[src/rtl/wb_regfile_pkg.sv]
// wb_regfile_pkg: shared register-file geometry (register count, data width, zero-register index).
package wb_regfile_pkg;
    localparam int NUM_REGS = 32;
    localparam int DATA_W   = 32;
    localparam int ADDR_W   = $clog2(NUM_REGS);
    localparam logic [ADDR_W-1:0] ZERO_REG = '0;
endpackage

[src/rtl/wb_regfile_gpr_array.sv]
// gpr_array: 32x32 general-purpose register storage with one write port and two combinational read ports.
module gpr_array
    import wb_regfile_pkg::*;
(
    input  logic              clk,
    input  logic              rst_n,
    input  logic              wr_en_i,
    input  logic [ADDR_W-1:0] wr_addr_i,
    input  logic [DATA_W-1:0] wr_data_i,
    input  logic [ADDR_W-1:0] rd_a_addr_i,
    input  logic [ADDR_W-1:0] rd_b_addr_i,
    output logic [DATA_W-1:0] rd_a_data_o,
    output logic [DATA_W-1:0] rd_b_data_o
);
    logic [DATA_W-1:0] regs_q [NUM_REGS];

    always_ff @(posedge clk) begin
        if (!rst_n) begin
            for (int i = 0; i < NUM_REGS; i++) regs_q[i] <= '0;
        end else if (wr_en_i && wr_addr_i != ZERO_REG) begin
            regs_q[wr_addr_i] <= wr_data_i;
        end
    end

    // The zero register is hard-wired so it reads 0 even before the first reset.
    assign rd_a_data_o = (rd_a_addr_i == ZERO_REG) ? '0 : regs_q[rd_a_addr_i];
    assign rd_b_data_o = (rd_b_addr_i == ZERO_REG) ? '0 : regs_q[rd_b_addr_i];
endmodule

[src/rtl/wb_regfile.sv]
// wb_regfile: writeback mux, register file and retired-write counter.
// Define WB_BYPASS_EN to forward the same-cycle writeback value onto the read ports.
module wb_regfile
    import wb_regfile_pkg::*;
(
    input  logic              clk,
    input  logic              rst_n,
    input  logic [DATA_W-1:0] i_busC,
    input  logic [DATA_W-1:0] i_out,
    input  logic [ADDR_W-1:0] i_rd,
    input  logic              i_GPRWR,
    input  logic              i_MTR,
    input  logic [ADDR_W-1:0] i_rs,
    input  logic [ADDR_W-1:0] i_rt,
    output logic [DATA_W-1:0] o_busA,
    output logic [DATA_W-1:0] o_busB,
    output logic [DATA_W-1:0] o_wbdata,
    output logic [DATA_W-1:0] o_wbcnt
);
    logic              wr_en;
    logic [DATA_W-1:0] rd_a_data;
    logic [DATA_W-1:0] rd_b_data;
    logic [DATA_W-1:0] wbcnt_q;
    logic [DATA_W-1:0] wbcnt_d;

    assign o_wbdata = i_MTR ? i_out : i_busC;
    assign wr_en    = rst_n && i_GPRWR && i_rd != ZERO_REG;
    assign wbcnt_d  = wr_en ? wbcnt_q + 1'b1 : wbcnt_q;

    gpr_array u_gpr (
        .clk         (clk),
        .rst_n       (rst_n),
        .wr_en_i     (wr_en),
        .wr_addr_i   (i_rd),
        .wr_data_i   (o_wbdata),
        .rd_a_addr_i (i_rs),
        .rd_b_addr_i (i_rt),
        .rd_a_data_o (rd_a_data),
        .rd_b_data_o (rd_b_data)
    );

    always_ff @(posedge clk) begin
        if (!rst_n) wbcnt_q <= '0;
        else        wbcnt_q <= wbcnt_d;
    end

    assign o_wbcnt = wbcnt_q;

`ifdef WB_BYPASS_EN
    assign o_busA = (wr_en && i_rd == i_rs) ? o_wbdata : rd_a_data;
    assign o_busB = (wr_en && i_rd == i_rt) ? o_wbdata : rd_b_data;
`else
    assign o_busA = rd_a_data;
    assign o_busB = rd_b_data;
`endif
endmodule
[config.mk]
export PLATFORM = asap7
export DESIGN_NAME = wb_regfile
export DESIGN_NICKNAME = d
export VERILOG_FILES = /design/src/rtl/wb_regfile_pkg.sv /design/src/rtl/wb_regfile_gpr_array.sv /design/src/rtl/wb_regfile.sv
export SDC_FILE = /design/constraint.sdc
export NUM_CORES = 2
export LEC_CHECK = 0
export ABC_CLOCK_PERIOD_IN_PS = 1416
export BUFFER_PORTS_ARGS = -buffer_cell BUFx2_ASAP7_75t_R
export CORE_MARGIN = 3
export CORE_UTILIZATION = 25
export CORNER = TC
export CTS_BUF_LIST = BUFx8_ASAP7_75t_R
export DETAILED_ROUTE_END_ITERATION = 16
export GPL_ROUTABILITY_DRIVEN = 0
export PLACE_DENSITY = 0.43
export SLEW_MARGIN = 5
export SYNTH_ARGS = -nofsm -noshare
export SYNTH_HDL_FRONTEND = slang
export SYNTH_SLANG_ARGS = --single-unit
[constraint.sdc]
# times in ps, capacitances in fF
create_clock -name clk -period 1416 [get_ports clk]
set_input_delay 424.8 -clock clk [delete_from_list [all_inputs] [get_ports clk]]
set_output_delay 424.8 -clock clk [all_outputs]
set_load 5 [all_outputs]
[asap7_excerpts/config.mk]
# Some lines of asap7/config.mk
# A value set with ?= is a default, which the design's own settings replace.
export DONT_USE_CELLS          = *x1p*_ASAP7* *xp*_ASAP7*
export DONT_USE_CELLS          += SDF* ICG*
export PLACE_DENSITY ?= 0.60
export MIN_ROUTING_LAYER       ?= M2
export MIN_CLK_ROUTING_LAYER   ?= M4
export MAX_ROUTING_LAYER       ?= M7
[asap7_excerpts/tech.lef]
# Some lines of asap7/lef/asap7_tech_1x_201209.lef
LAYER M1
  TYPE ROUTING ;
  DIRECTION VERTICAL ;
  PITCH 0.036 ;
  WIDTH 0.018 ;
END M1
LAYER M2
  TYPE ROUTING ;
  DIRECTION HORIZONTAL ;
  WIDTH 0.018 ;
  PITCH 0.045 0.036 ;
END M2
LAYER M3
  TYPE ROUTING ;
  DIRECTION VERTICAL ;
  PITCH 0.036 ;
  WIDTH 0.018 ;
END M3
LAYER M4
  TYPE ROUTING ;
  DIRECTION HORIZONTAL ;
  PITCH 0.048 ;
  WIDTH 0.024 ;
END M4
LAYER M5
  TYPE ROUTING ;
  DIRECTION VERTICAL ;
  PITCH 0.048 ;
  WIDTH 0.024 ;
END M5
LAYER M6
  TYPE ROUTING ;
  DIRECTION HORIZONTAL ;
  PITCH 0.064 ;
  WIDTH 0.032 ;
END M6
LAYER M7
  TYPE ROUTING ;
  DIRECTION VERTICAL ;
  PITCH 0.064 ;
  WIDTH 0.032 ;
  TYPE ROUTING ;
  DIRECTION VERTICAL ;
END M7
# Some lines of asap7/lef/asap7sc7p5t_28_R_1x_220121a.lef
SITE asap7sc7p5t
  CLASS CORE ;
  SIZE 0.054 BY 0.270 ;
END asap7sc7p5t
[asap7_excerpts/setRC.tcl]
# Some lines of asap7/setRC.tcl
# Resistance in kohm and capacitance in fF, per um of wire. Final timing uses extracted values instead.
set_layer_rc -layer M2 -resistance 4.62311E-02 -capacitance 1.84542E-01
set_layer_rc -layer M3 -resistance 3.63251E-02 -capacitance 1.53955E-01
set_layer_rc -layer M4 -resistance 2.03083E-02 -capacitance 1.89434E-01
set_layer_rc -layer M5 -resistance 1.93005E-02 -capacitance 1.71593E-01
set_layer_rc -layer M6 -resistance 1.18619E-02 -capacitance 1.76146E-01
set_layer_rc -layer M7 -resistance 1.25311E-02 -capacitance 1.47030E-01
set_wire_rc -signal -resistance 3.23151E-02 -capacitance 1.73323E-01
set_wire_rc -clock -resistance 5.13971E-02 -capacitance 1.44549E-01
[asap7_excerpts/cells.lib]
/* Parts of the Liberty data used for synthesis and timing (excerpt, values as in the source). It
   holds, for a selection of cell families, the type with the most total area after synthesis. Some
   cells of the worst setup path after synthesis are included. Some of that path's arcs have their
   delay table, in full. Where several tables fit an arc's edges, the slowest sets its delay; tables
   that set no delay on this path are left out. The other tables are samples, cut to their first
   index points. All files have the units and conditions of the first. Other cells, attributes and
   tables are omitted. */
/* asap7/lib/NLDM/asap7sc7p5t_AO_RVT_TT_nldm_211120.lib.gz */
library (asap7sc7p5t_AO_RVT_TT_nldm_211120) {
  delay_model : table_lookup;
  capacitive_load_unit (1,ff);
  leakage_power_unit : "1pW";
  time_unit : "1ps";
  voltage_unit : "1V";
  nom_temperature : 25;
  nom_voltage : 0.7;
  operating_conditions (PVT_0P7V_25C) {
    process : 1;
    temperature : 25;
    voltage : 0.7;
  }
  power_lut_template (power_template_7x7_x1) {
    variable_1 : input_transition_time;
    variable_2 : total_output_net_capacitance;
  }
  cell (AO21x1_ASAP7_75t_R) {
    area : 0.08748;
    leakage_power () {
      value : 121.333;
    }
    pin (Y) {
      direction : output;
      function : "(A1 * A2) + (B)";
      max_capacitance : 46.08;
      internal_power () {
        related_pin : "B";
        when : "(!A1 * !A2)";
        rise_power (power_template_7x7_x1) {
          index_1 ("5, 10");
          index_2 ("0.72, 1.44");
          values ( \
            "0.101072, 0.105126", \
            "0.096912, 0.100737" \
          );
        }
      }
    }
    pin (A1) {
      direction : input;
      capacitance : 0.556025;
    }
    pin (A2) {
      direction : input;
      capacitance : 0.57002;
    }
    pin (B) {
      direction : input;
      capacitance : 0.570737;
    }
  }
}
/* asap7/lib/NLDM/asap7sc7p5t_INVBUF_RVT_TT_nldm_220122.lib.gz */
library (asap7sc7p5t_INVBUF_RVT_TT_nldm_211120) {
  lu_table_template (delay_template_7x7_x1) {
    variable_1 : input_net_transition;
    variable_2 : total_output_net_capacitance;
  }
  cell (BUFx2_ASAP7_75t_R) {
    area : 0.0729;
    pin (Y) {
      direction : output;
      function : "A";
      max_capacitance : 92.16;
      timing () {
        related_pin : "A";
        timing_sense : positive_unate;
        timing_type : combinational;
        cell_fall (delay_template_7x7_x1) {
          index_1 ("5, 10, 20, 40, 80, 160, 320");
          index_2 ("1.44, 2.88, 5.76, 11.52, 23.04, 46.08, 92.16");
          values ( \
            "18.469, 21.5177, 26.7805, 36.4587, 55.2937, 92.8053, 167.651", \
            "20.1543, 23.2247, 28.4881, 38.1668, 57.0363, 94.5265, 169.396", \
            "23.8343, 26.8191, 32.0155, 41.7962, 60.6564, 98.2173, 173.081", \
            "30.2713, 33.4216, 38.7057, 48.4234, 67.1997, 104.667, 179.54", \
            "39.1506, 42.5447, 48.1008, 57.9234, 76.8625, 114.324, 189.127", \
            "51.4428, 55.2048, 61.1634, 71.2342, 90.1515, 127.804, 202.553", \
            "67.8243, 72.1925, 78.8022, 89.4095, 108.375, 145.638, 220.33" \
          );
        }
      }
    }
    pin (A) {
      direction : input;
      capacitance : 0.534279;
    }
  }
}
/* asap7/lib/NLDM/asap7sc7p5t_OA_RVT_TT_nldm_211120.lib.gz */
library (asap7sc7p5t_OA_RVT_TT_nldm_211120) {
  lu_table_template (delay_template_7x7_x1) {
    variable_1 : input_net_transition;
    variable_2 : total_output_net_capacitance;
  }
  cell (OA211x2_ASAP7_75t_R) {
    area : 0.11664;
    leakage_power () {
      value : 158.446;
    }
    pin (Y) {
      direction : output;
      function : "(A1 * B * C) + (A2 * B * C)";
      max_capacitance : 92.16;
      timing () {
        related_pin : "C";
        timing_sense : positive_unate;
        timing_type : combinational;
        when : "(A1 * A2 * B)";
        cell_fall (delay_template_7x7_x1) {
          index_1 ("5, 10, 20, 40, 80, 160, 320");
          index_2 ("1.44, 2.88, 5.76, 11.52, 23.04, 46.08, 92.16");
          values ( \
            "37.0058, 41.0607, 47.5157, 58.1901, 77.7215, 115.512, 190.652", \
            "38.6479, 42.7264, 49.1665, 59.8445, 79.4002, 117.215, 192.336", \
            "42.104, 46.1781, 52.5883, 63.3702, 82.926, 120.724, 195.861", \
            "49.774, 53.8421, 60.2916, 71.0875, 90.6308, 128.458, 203.58", \
            "64.0913, 68.2256, 74.6866, 85.4773, 104.973, 142.811, 217.838", \
            "86.499, 91.0953, 98.195, 109.334, 129.061, 166.855, 241.953", \
            "118.42, 123.889, 131.769, 143.737, 163.894, 201.632, 276.585" \
          );
        }
      }
    }
    pin (A1) {
      direction : input;
      capacitance : 0.488092;
    }
    pin (A2) {
      direction : input;
      capacitance : 0.516908;
    }
    pin (B) {
      direction : input;
      capacitance : 0.393812;
    }
    pin (C) {
      direction : input;
      capacitance : 0.404454;
    }
  }
}
/* asap7/lib/NLDM/asap7sc7p5t_SEQ_RVT_TT_nldm_220123.lib */
library (asap7sc7p5t_SEQ_RVT_TT_nldm_220123) {
  power_lut_template (passive_power_template_7x1) {
    variable_1 : input_transition_time;
  }
  cell (DFFHQNx1_ASAP7_75t_R) {
    area : 0.2916;
    leakage_power () {
      value : 229.737;
    }
    pin (QN) {
      direction : output;
      function : "IQN";
      max_capacitance : 46.08;
    }
    pin (CLK) {
      direction : input;
      capacitance : 0.474736;
      internal_power () {
        when : "(!D * !QN)";
        fall_power (passive_power_template_7x1) {
          index_1 ("5, 10, 20");
          values ( \
            "0.573837, 0.570405, 0.564506" \
          );
        }
      }
    }
    pin (D) {
      direction : input;
      capacitance : 0.558822;
    }
    ff (IQN,IQNN) {
      clocked_on : "CLK";
      next_state : "!D";
    }
  }
}
/* asap7/lib/NLDM/asap7sc7p5t_SIMPLE_RVT_TT_nldm_211120.lib.gz */
library (asap7sc7p5t_SIMPLE_RVT_TT_nldm_211120) {
  lu_table_template (delay_template_7x7_x1) {
    variable_1 : input_net_transition;
    variable_2 : total_output_net_capacitance;
  }
  cell (AND3x1_ASAP7_75t_R) {
    area : 0.08748;
    leakage_power () {
      value : 100.76;
    }
    pin (Y) {
      direction : output;
      function : "(A * B * C)";
      max_capacitance : 46.08;
    }
    pin (A) {
      direction : input;
      capacitance : 0.589755;
    }
    pin (B) {
      direction : input;
      capacitance : 0.553015;
    }
    pin (C) {
      direction : input;
      capacitance : 0.55229;
    }
  }
  cell (NAND2x1_ASAP7_75t_R) {
    area : 0.08748;
    leakage_power () {
      value : 91.2355;
    }
    pin (Y) {
      direction : output;
      function : "(!A) + (!B)";
      max_capacitance : 46.08;
    }
    pin (A) {
      direction : input;
      capacitance : 0.990183;
    }
    pin (B) {
      direction : input;
      capacitance : 0.990331;
    }
  }
  cell (OR4x1_ASAP7_75t_R) {
    area : 0.10206;
    pin (Y) {
      direction : output;
      function : "(A) + (B) + (C) + (D)";
      max_capacitance : 46.08;
      timing () {
        related_pin : "B";
        timing_sense : positive_unate;
        timing_type : combinational;
        cell_fall (delay_template_7x7_x1) {
          index_1 ("5, 10, 20, 40, 80, 160, 320");
          index_2 ("0.72, 1.44, 2.88, 5.76, 11.52, 23.04, 46.08");
          values ( \
            "34.338, 38.4063, 45.0185, 56.0514, 75.7499, 113.464, 188.187", \
            "35.3552, 39.434, 46.0291, 57.0658, 76.7878, 114.492, 189.221", \
            "37.5363, 41.6042, 48.1986, 59.2439, 78.9521, 116.69, 191.4", \
            "42.1769, 46.2311, 52.866, 63.899, 83.5631, 121.275, 196.013", \
            "49.3899, 53.6617, 60.4896, 71.8317, 91.7006, 129.451, 204.191", \
            "60.6361, 65.0833, 72.185, 83.6649, 103.801, 142.077, 216.887", \
            "78.3083, 83.2131, 90.7215, 102.581, 122.955, 161.18, 236.412" \
          );
        }
      }
    }
    pin (A) {
      direction : input;
      capacitance : 0.596175;
    }
    pin (B) {
      direction : input;
      capacitance : 0.551855;
    }
    pin (C) {
      direction : input;
      capacitance : 0.547777;
    }
    pin (D) {
      direction : input;
      capacitance : 0.567232;
    }
  }
}
# --- After elaboration in Yosys (flattened, before gate mapping) ---
# Memory sizes are Yosys's and may differ from the RTL's.
# Cells that the tools add are included.
word_totals:
  register_bits: 32
  latchBits: 0
  ramBits: 1024
  romBits: 0
  input_bits: 83
  out_inout_bits: 128
  wordCells: 20
  memories: 1
classes:
  add_sub_neg: 1
  n_mul: 0
  div_mod_pow: 0
  magnitude_cmp: 0
  eq_ne: 0
  n_shift: 0
  n_mux: 10
  n_bitwise: 0
  n_reduce_logical: 7
mem_list:
  columns: ["memory", "words", "word_bits", "rd", "rd_ports_with_merged_regs", "wr", "line_no", "source"]
  rows:
  - ["u_gpr.regs_q", 32, 32, 2, 0, 32, "wb_regfile_gpr_array.sv:15", "logic [DATA_W-1:0] regs_q [NUM_REGS];"]
ops:
  columns: ["operator", "count"]
  rows:
  - ["two-way mux 32 bit", 4]
  - ["adder 32 x 1 -> 32 bit (second input constant)", 1]
  - ["OR reduction 32 bit", 1]
  - ["zero test 5 bit", 2]
  - ["two-way mux 1 bit", 5]
  - ["two-way mux 5 bit", 1]
  - ["nonzero test 5 bit", 1]
  - ["logical AND 1 bit", 3]

# --- Longest topological paths before layout ---
logic_depth:
  word_depth: 8
  ltp_mapped: 10
  depth_no_buf: 6

# --- Modules after synthesis ---
# From an unflattened synthesis, not the netlist that was laid out.
unflattened:
  hier_cells: 7882
  hier_area_um2: 899.309
modules_own_cells:
  columns: ["mod", "n_inst", "cells_per_inst", "area_per_inst_um2"]
  rows:
  - ["gpr_array", 1, 7614, 868.633]
  - ["wb_regfile", 1, 268, 30.676]

# --- Worst setup path after synthesis ---
# Ideal clock, no wire load.
synth_path:
  path_kind: "input to output"
  from: "input i_rt[0]"
  to: "output o_busB[10]"
  arrival_ps: 675.4
  required_time_ps: 991.2
  slack_ps: 315.8
  cell_stages: 8
  path_cell_list: "BUFx2 -> BUFx2 -> BUFx2 -> OA211x2 -> OA21x2 -> OR4x1 -> OA211x2 -> OR2x2"
synth_between:
  elab_chain_cells: 2
  word_cells_on_any_way: 3
  classes_between: "1 x mux; 1 x reduce/logical; 1 x memory"
synth_rtl:
  columns: ["element", "line_no", "source"]
  rows:
  - ["start, declared", "wb_regfile.sv:14", "input logic [ADDR_W-1:0] i_rt,"]
  - ["memory read (32 x 32 bit) / zero test 5 bit (equally long branches)", null, null]
  - ["two-way mux 32 bit *", "wb_regfile_gpr_array.sv:27", "assign rd_b_data_o = (rd_b_addr_i == ZERO_REG) ? '0 : regs_q[rd_b_addr_i];"]
  - ["end, declared", "wb_regfile.sv:16", "output logic [DATA_W-1:0] o_busB,"]
# Mark *: on every way between the ends. The rest lies on a longest branch, timed or not.

# --- Worst setup path in the final report ---
layout_path:
  from: "input i_rs[0]"
  to: "output o_busA[29]"
layout_between:
  elab_chain_cells: 2
  word_cells_on_any_way: 3
  classes_between: "1 x mux; 1 x reduce/logical; 1 x memory"
layout_rtl:
  columns: ["element", "line_no", "source"]
  rows:
  - ["start, declared", "wb_regfile.sv:13", "input logic [ADDR_W-1:0] i_rs,"]
  - ["memory read (32 x 32 bit) / zero test 5 bit (equally long branches)", null, null]
  - ["two-way mux 32 bit *", "wb_regfile_gpr_array.sv:26", "assign rd_a_data_o = (rd_a_addr_i == ZERO_REG) ? '0 : regs_q[rd_a_addr_i];"]
  - ["end, declared", "wb_regfile.sv:15", "output logic [DATA_W-1:0] o_busA,"]
# Marks and branches as above.

# --- Cells and area after synthesis, for the excerpt's cell types ---
synth_cell_usage:
  columns: ["cell", "count", "area_um2"]
  rows:
  - ["DFFHQNx1", 1024, 298.598]
  - ["AO21x1", 1220, 106.726]
  - ["AND3x1", 1109, 97.015]
  - ["OA211x2", 813, 94.828]
  - ["NAND2x1", 848, 74.183]
  - ["BUFx2", 794, 57.883]
  - ["OR4x1", 142, 14.493]
  - ["types not in the excerpt (24)", 1876, 132.430]
  - ["all cells", 7826, 876.156]

# --- Slew, load and delay along the worst setup path after synthesis ---
# Ideal clock, no wire load.
synth_path_start:
  path_kind: "input to output"
  input_arrival_ps: 424.8
synth_path_arcs:
  columns: ["cell", "pins", "edge_in_out", "input_slew_ps", "output_load_fF", "arc_delay_ps", "t_out_ps"]
  rows:
  - ["BUFx2", "A to Y", "fall to fall", 0.0, 2.23, 18.4, 443.2]
  - ["BUFx2", "A to Y", "fall to fall", 12.2, 5.34, 28.5, 471.8]
  - ["BUFx2", "A to Y", "fall to fall", 22.3, 9.43, 39.0, 510.8]
  - ["OA211x2", "A2 to Y", "fall to fall", 35.7, 0.55, 38.6, 549.4]
  - ["OA21x2", "A1 to Y", "fall to fall", 12.6, 0.55, 23.6, 573.0]
  - ["OR4x1", "B to Y", "fall to fall", 8.4, 0.40, 33.2, 606.2]
  - ["OA211x2", "C to Y", "fall to fall", 11.8, 0.52, 36.7, 642.9]
  - ["OR2x2", "B to Y", "fall to fall", 12.4, 5.00, 32.5, 675.4]
synth_capture:
  arrival_ps: 675.4
  required_time_ps: 991.2
  slack_ps: 315.8

==> results.py <==
metrics = {
    "placed_design": {
        "dpl.hpwl_um": 22200,
        "port_buffers": 210,
        "placed_area_um2": 871,
        "place_ws_ps": 112,
        "placedCellCount": 8063,
    },
    "timing": {
        "slew_violations": 0,
        "max_slew_margin_pct": 3.52,
        "hold_violations": 0,
        "max_freq_ghz": 0.743,
        "worst_pin_slew_ps": 309,
        "clock_skew_ps": 7.23,
        "period_minus_slack_ps": 1347,
        "worst_slack_ps": 69.4,
        "timing.setup.tns_ps": 0,
        "setup_violations": 0,
        "finalCritPeriodShare_pct": 95.1,
        "rsz0062_at_grt": "false",
    },
    "grt": {
        "grt_first_pass_wirelength_um": 50100,
        "grt.overflow.total": 0,
        "grtUsageTotal_pct": 10.2,
        "grt_pass1_vias": 62792,
        "grt_max_degree": 157,
    },
    "route": {
        "drt_wl_total_um": 38500,
        "ant_nets": 0,
        "drc": 0,
        "wl_per_cell_um": 4.63,
        "dr.first_iter.drc_count": 2211,
        "first_pass_iters": 6,
        "vias_per_cell": 9.37,
        "vias": 77953,
    },
    "cells_and_area": {
        "syn2layout_area_growth_pct": 3.64,
        "finish.utilization_pct": 26.1,
        "num_antenna_cells": 0,
        "finalInstanceArea_um2": 908,
        "layout.cells.non_filler": 8315,
        "fin_nets": 7644,
        "drive_gt1_share_pct": 24.8,
    },
    "synth": {
        "synth_seq_area_share_pct": 34.1,
        "synth_area_um2": 876,
        "netlist_instances": 7826,
        "synth_area_per_cell_um2": 0.112,
        "ys_ff_latch": 1024,
        "ys_warn_count": 1,
        "syn_nets": 7909,
        "ys_types": 31,
    },
    "clock_tree": {
        "insertion_delay_ps": 124,
        "postCtsSetupRepairBufs": 0,
        "clockRootBuffer": "BUFx8",
        "htreeDepth": 4,
        "cts_buffer_depth": 4,
        "path_clk_slew_ps": 14,
        "clock_sinks": 1024,
        "numCtsBuffers": 151,
        "ctsResizeCount": 0,
        "hold_buffers": 0,
        "cts_tree": "done",
    },
    "worst_setup_path": {
        "cp-end-kind": "output port",
        "path_max_fanout": 74,
        "crit_buf_inv": 3,
        "cp-start-kind": "input port",
        "crit_arrival_ps": 922,
        "crit_slowest_cell": "NOR2x1",
        "worstPathCellList": "BUFx8 > BUFx10 > NOR2x1 > OA211x2 > OR3x1 > AO21x1 > AO221x1 > BUFx2",
        "critPathTopFamily": "buffers and inverters",
        "cpPeakStageDelay_ps": 87,
        "worstPathRequired_ps": 991,
        "crit_type": "in2out",
    },
    "floorplan": {
        "die_h_um": 65.2,
        "die-area_um2": 4250,
        "start_util_pct": 25.2,
        "fp.dieW_um": 65.2,
        "row_count": 218,
        "core_um2": 3480,
        "io_pins": 211,
    },
    "worst_hold_path": {
        "hold_path.class": "reg2reg",
    },
    "power": {
        "leakagePower_uw": 0.864,
        "ir_drop_mv": 0.907,
        "p_per_area_nw_per_um2": 2210,
    },
    "run": {
        "maxCapViolations": 0,
    },
    "run_status": {
        "status": "finished, final reports clean",
    },
}
==> where the power goes <==
group,total (uW),internal (uW),switching (uW)
combinational,306,109,197
sequential,874,870,4.16
clock,828,476,352
total,2010,1450,553
==> layer usage <==
layer  share of wire [%]  wire length (um)  up-vias  GRT usage [%]
M3                    48             18400     6261           20.9
M5                   3.5              1340       13           2.27
M2                    38             14600    44864           23.1
M7                 0.036                14        -         0.0322
M6                 0.021                 8        5        0.00716
M1                     -                 -    26170              -
M4                    11              4200      640           3.19
==> worst paths after layout <==
path / startpoint / to / slack (ps) / depth (start not counted)
worst max register to register: o_wbcnt[6] / o_wbcnt[26] / 1066 / 6
worst max-delay path: i_rs[0] / o_busA[29] / 69 / 8
worst min-delay path: o_wbcnt[22] / o_wbcnt[22] / 72 / 2
worst min register to register: o_wbcnt[22] / o_wbcnt[22] / 72 / 2
==> cells in the mapped netlist, drive strengths merged <==
master	number	area, um2
OA21	199	20.3
AO21	1220	107
DFFHQN	1024	299
XNOR2	20	3.27
OAI21	8	0.933
AND4	2	0.204
OR2	62	5.42
AOI221	46	9.39
OR3	160	14.0
OR5	5	0.583
NAND2	849	74.3
OA211	813	94.8
AND2	198	17.4
AO22	12	1.57
NOR3	1	0.160
INV	1043	45.6
BUF	804	58.8
OR4	145	14.8
NOR2	42	3.67
AND3	1112	97.3
AO221	35	5.10
AO32	26	3.03
==> worst min-delay path: cells and delay by family, from the launching register on <==
family	cells	cell delay (ps)
flops	1	58
simple gates	2	27
==> state kept, by name, summed over array words and instances (netlist names) <==
register / flops
u_gpr.regs_q: 992
o_wbcnt: 32
==> area by class of cell <==
cell class	count	area (um2)
clock buffer	197	34.5
clock inverter	54	2.55
fill	15672	2570
inverter	1043	45.9
multi-input combinational	4955	473
sequential	1024	299
tap	656	19.1
timing repair buffer	386	34.2
==> metrics by stage <==
stage / power [uW] / hold slack (ps)
floorplan: 1130 / 66.8
global placement: 1200 / 70.4
detailed placement: 1200 / 70.1
CTS: 2010 / 71.6
global route: 2050 / 74.0
finish: 2010 / 71.5
==> cell families after synthesis <==
group	synth area share, %
AOI/OAI and AO/OA	27.6
and+or+nand+nor	26.0
buffers and inverters	11.9
xor gates and xnor gates	0.373
DFF	34.1
==> placed cells by master (no fill, tap or decap), drive strengths merged, types with 145 or more instances in the layout <==
cell type,synthesis,layout
INV,1043,1097
OR3,160,160
OR4,145,145
AND2,198,198
BUF,804,583
NAND2,849,849
DFFHQN,1024,1024
OA21,199,199
AO21,1220,1220
OA211,813,813
AND3,1112,1112
Power figures use the tool's default switching activity.
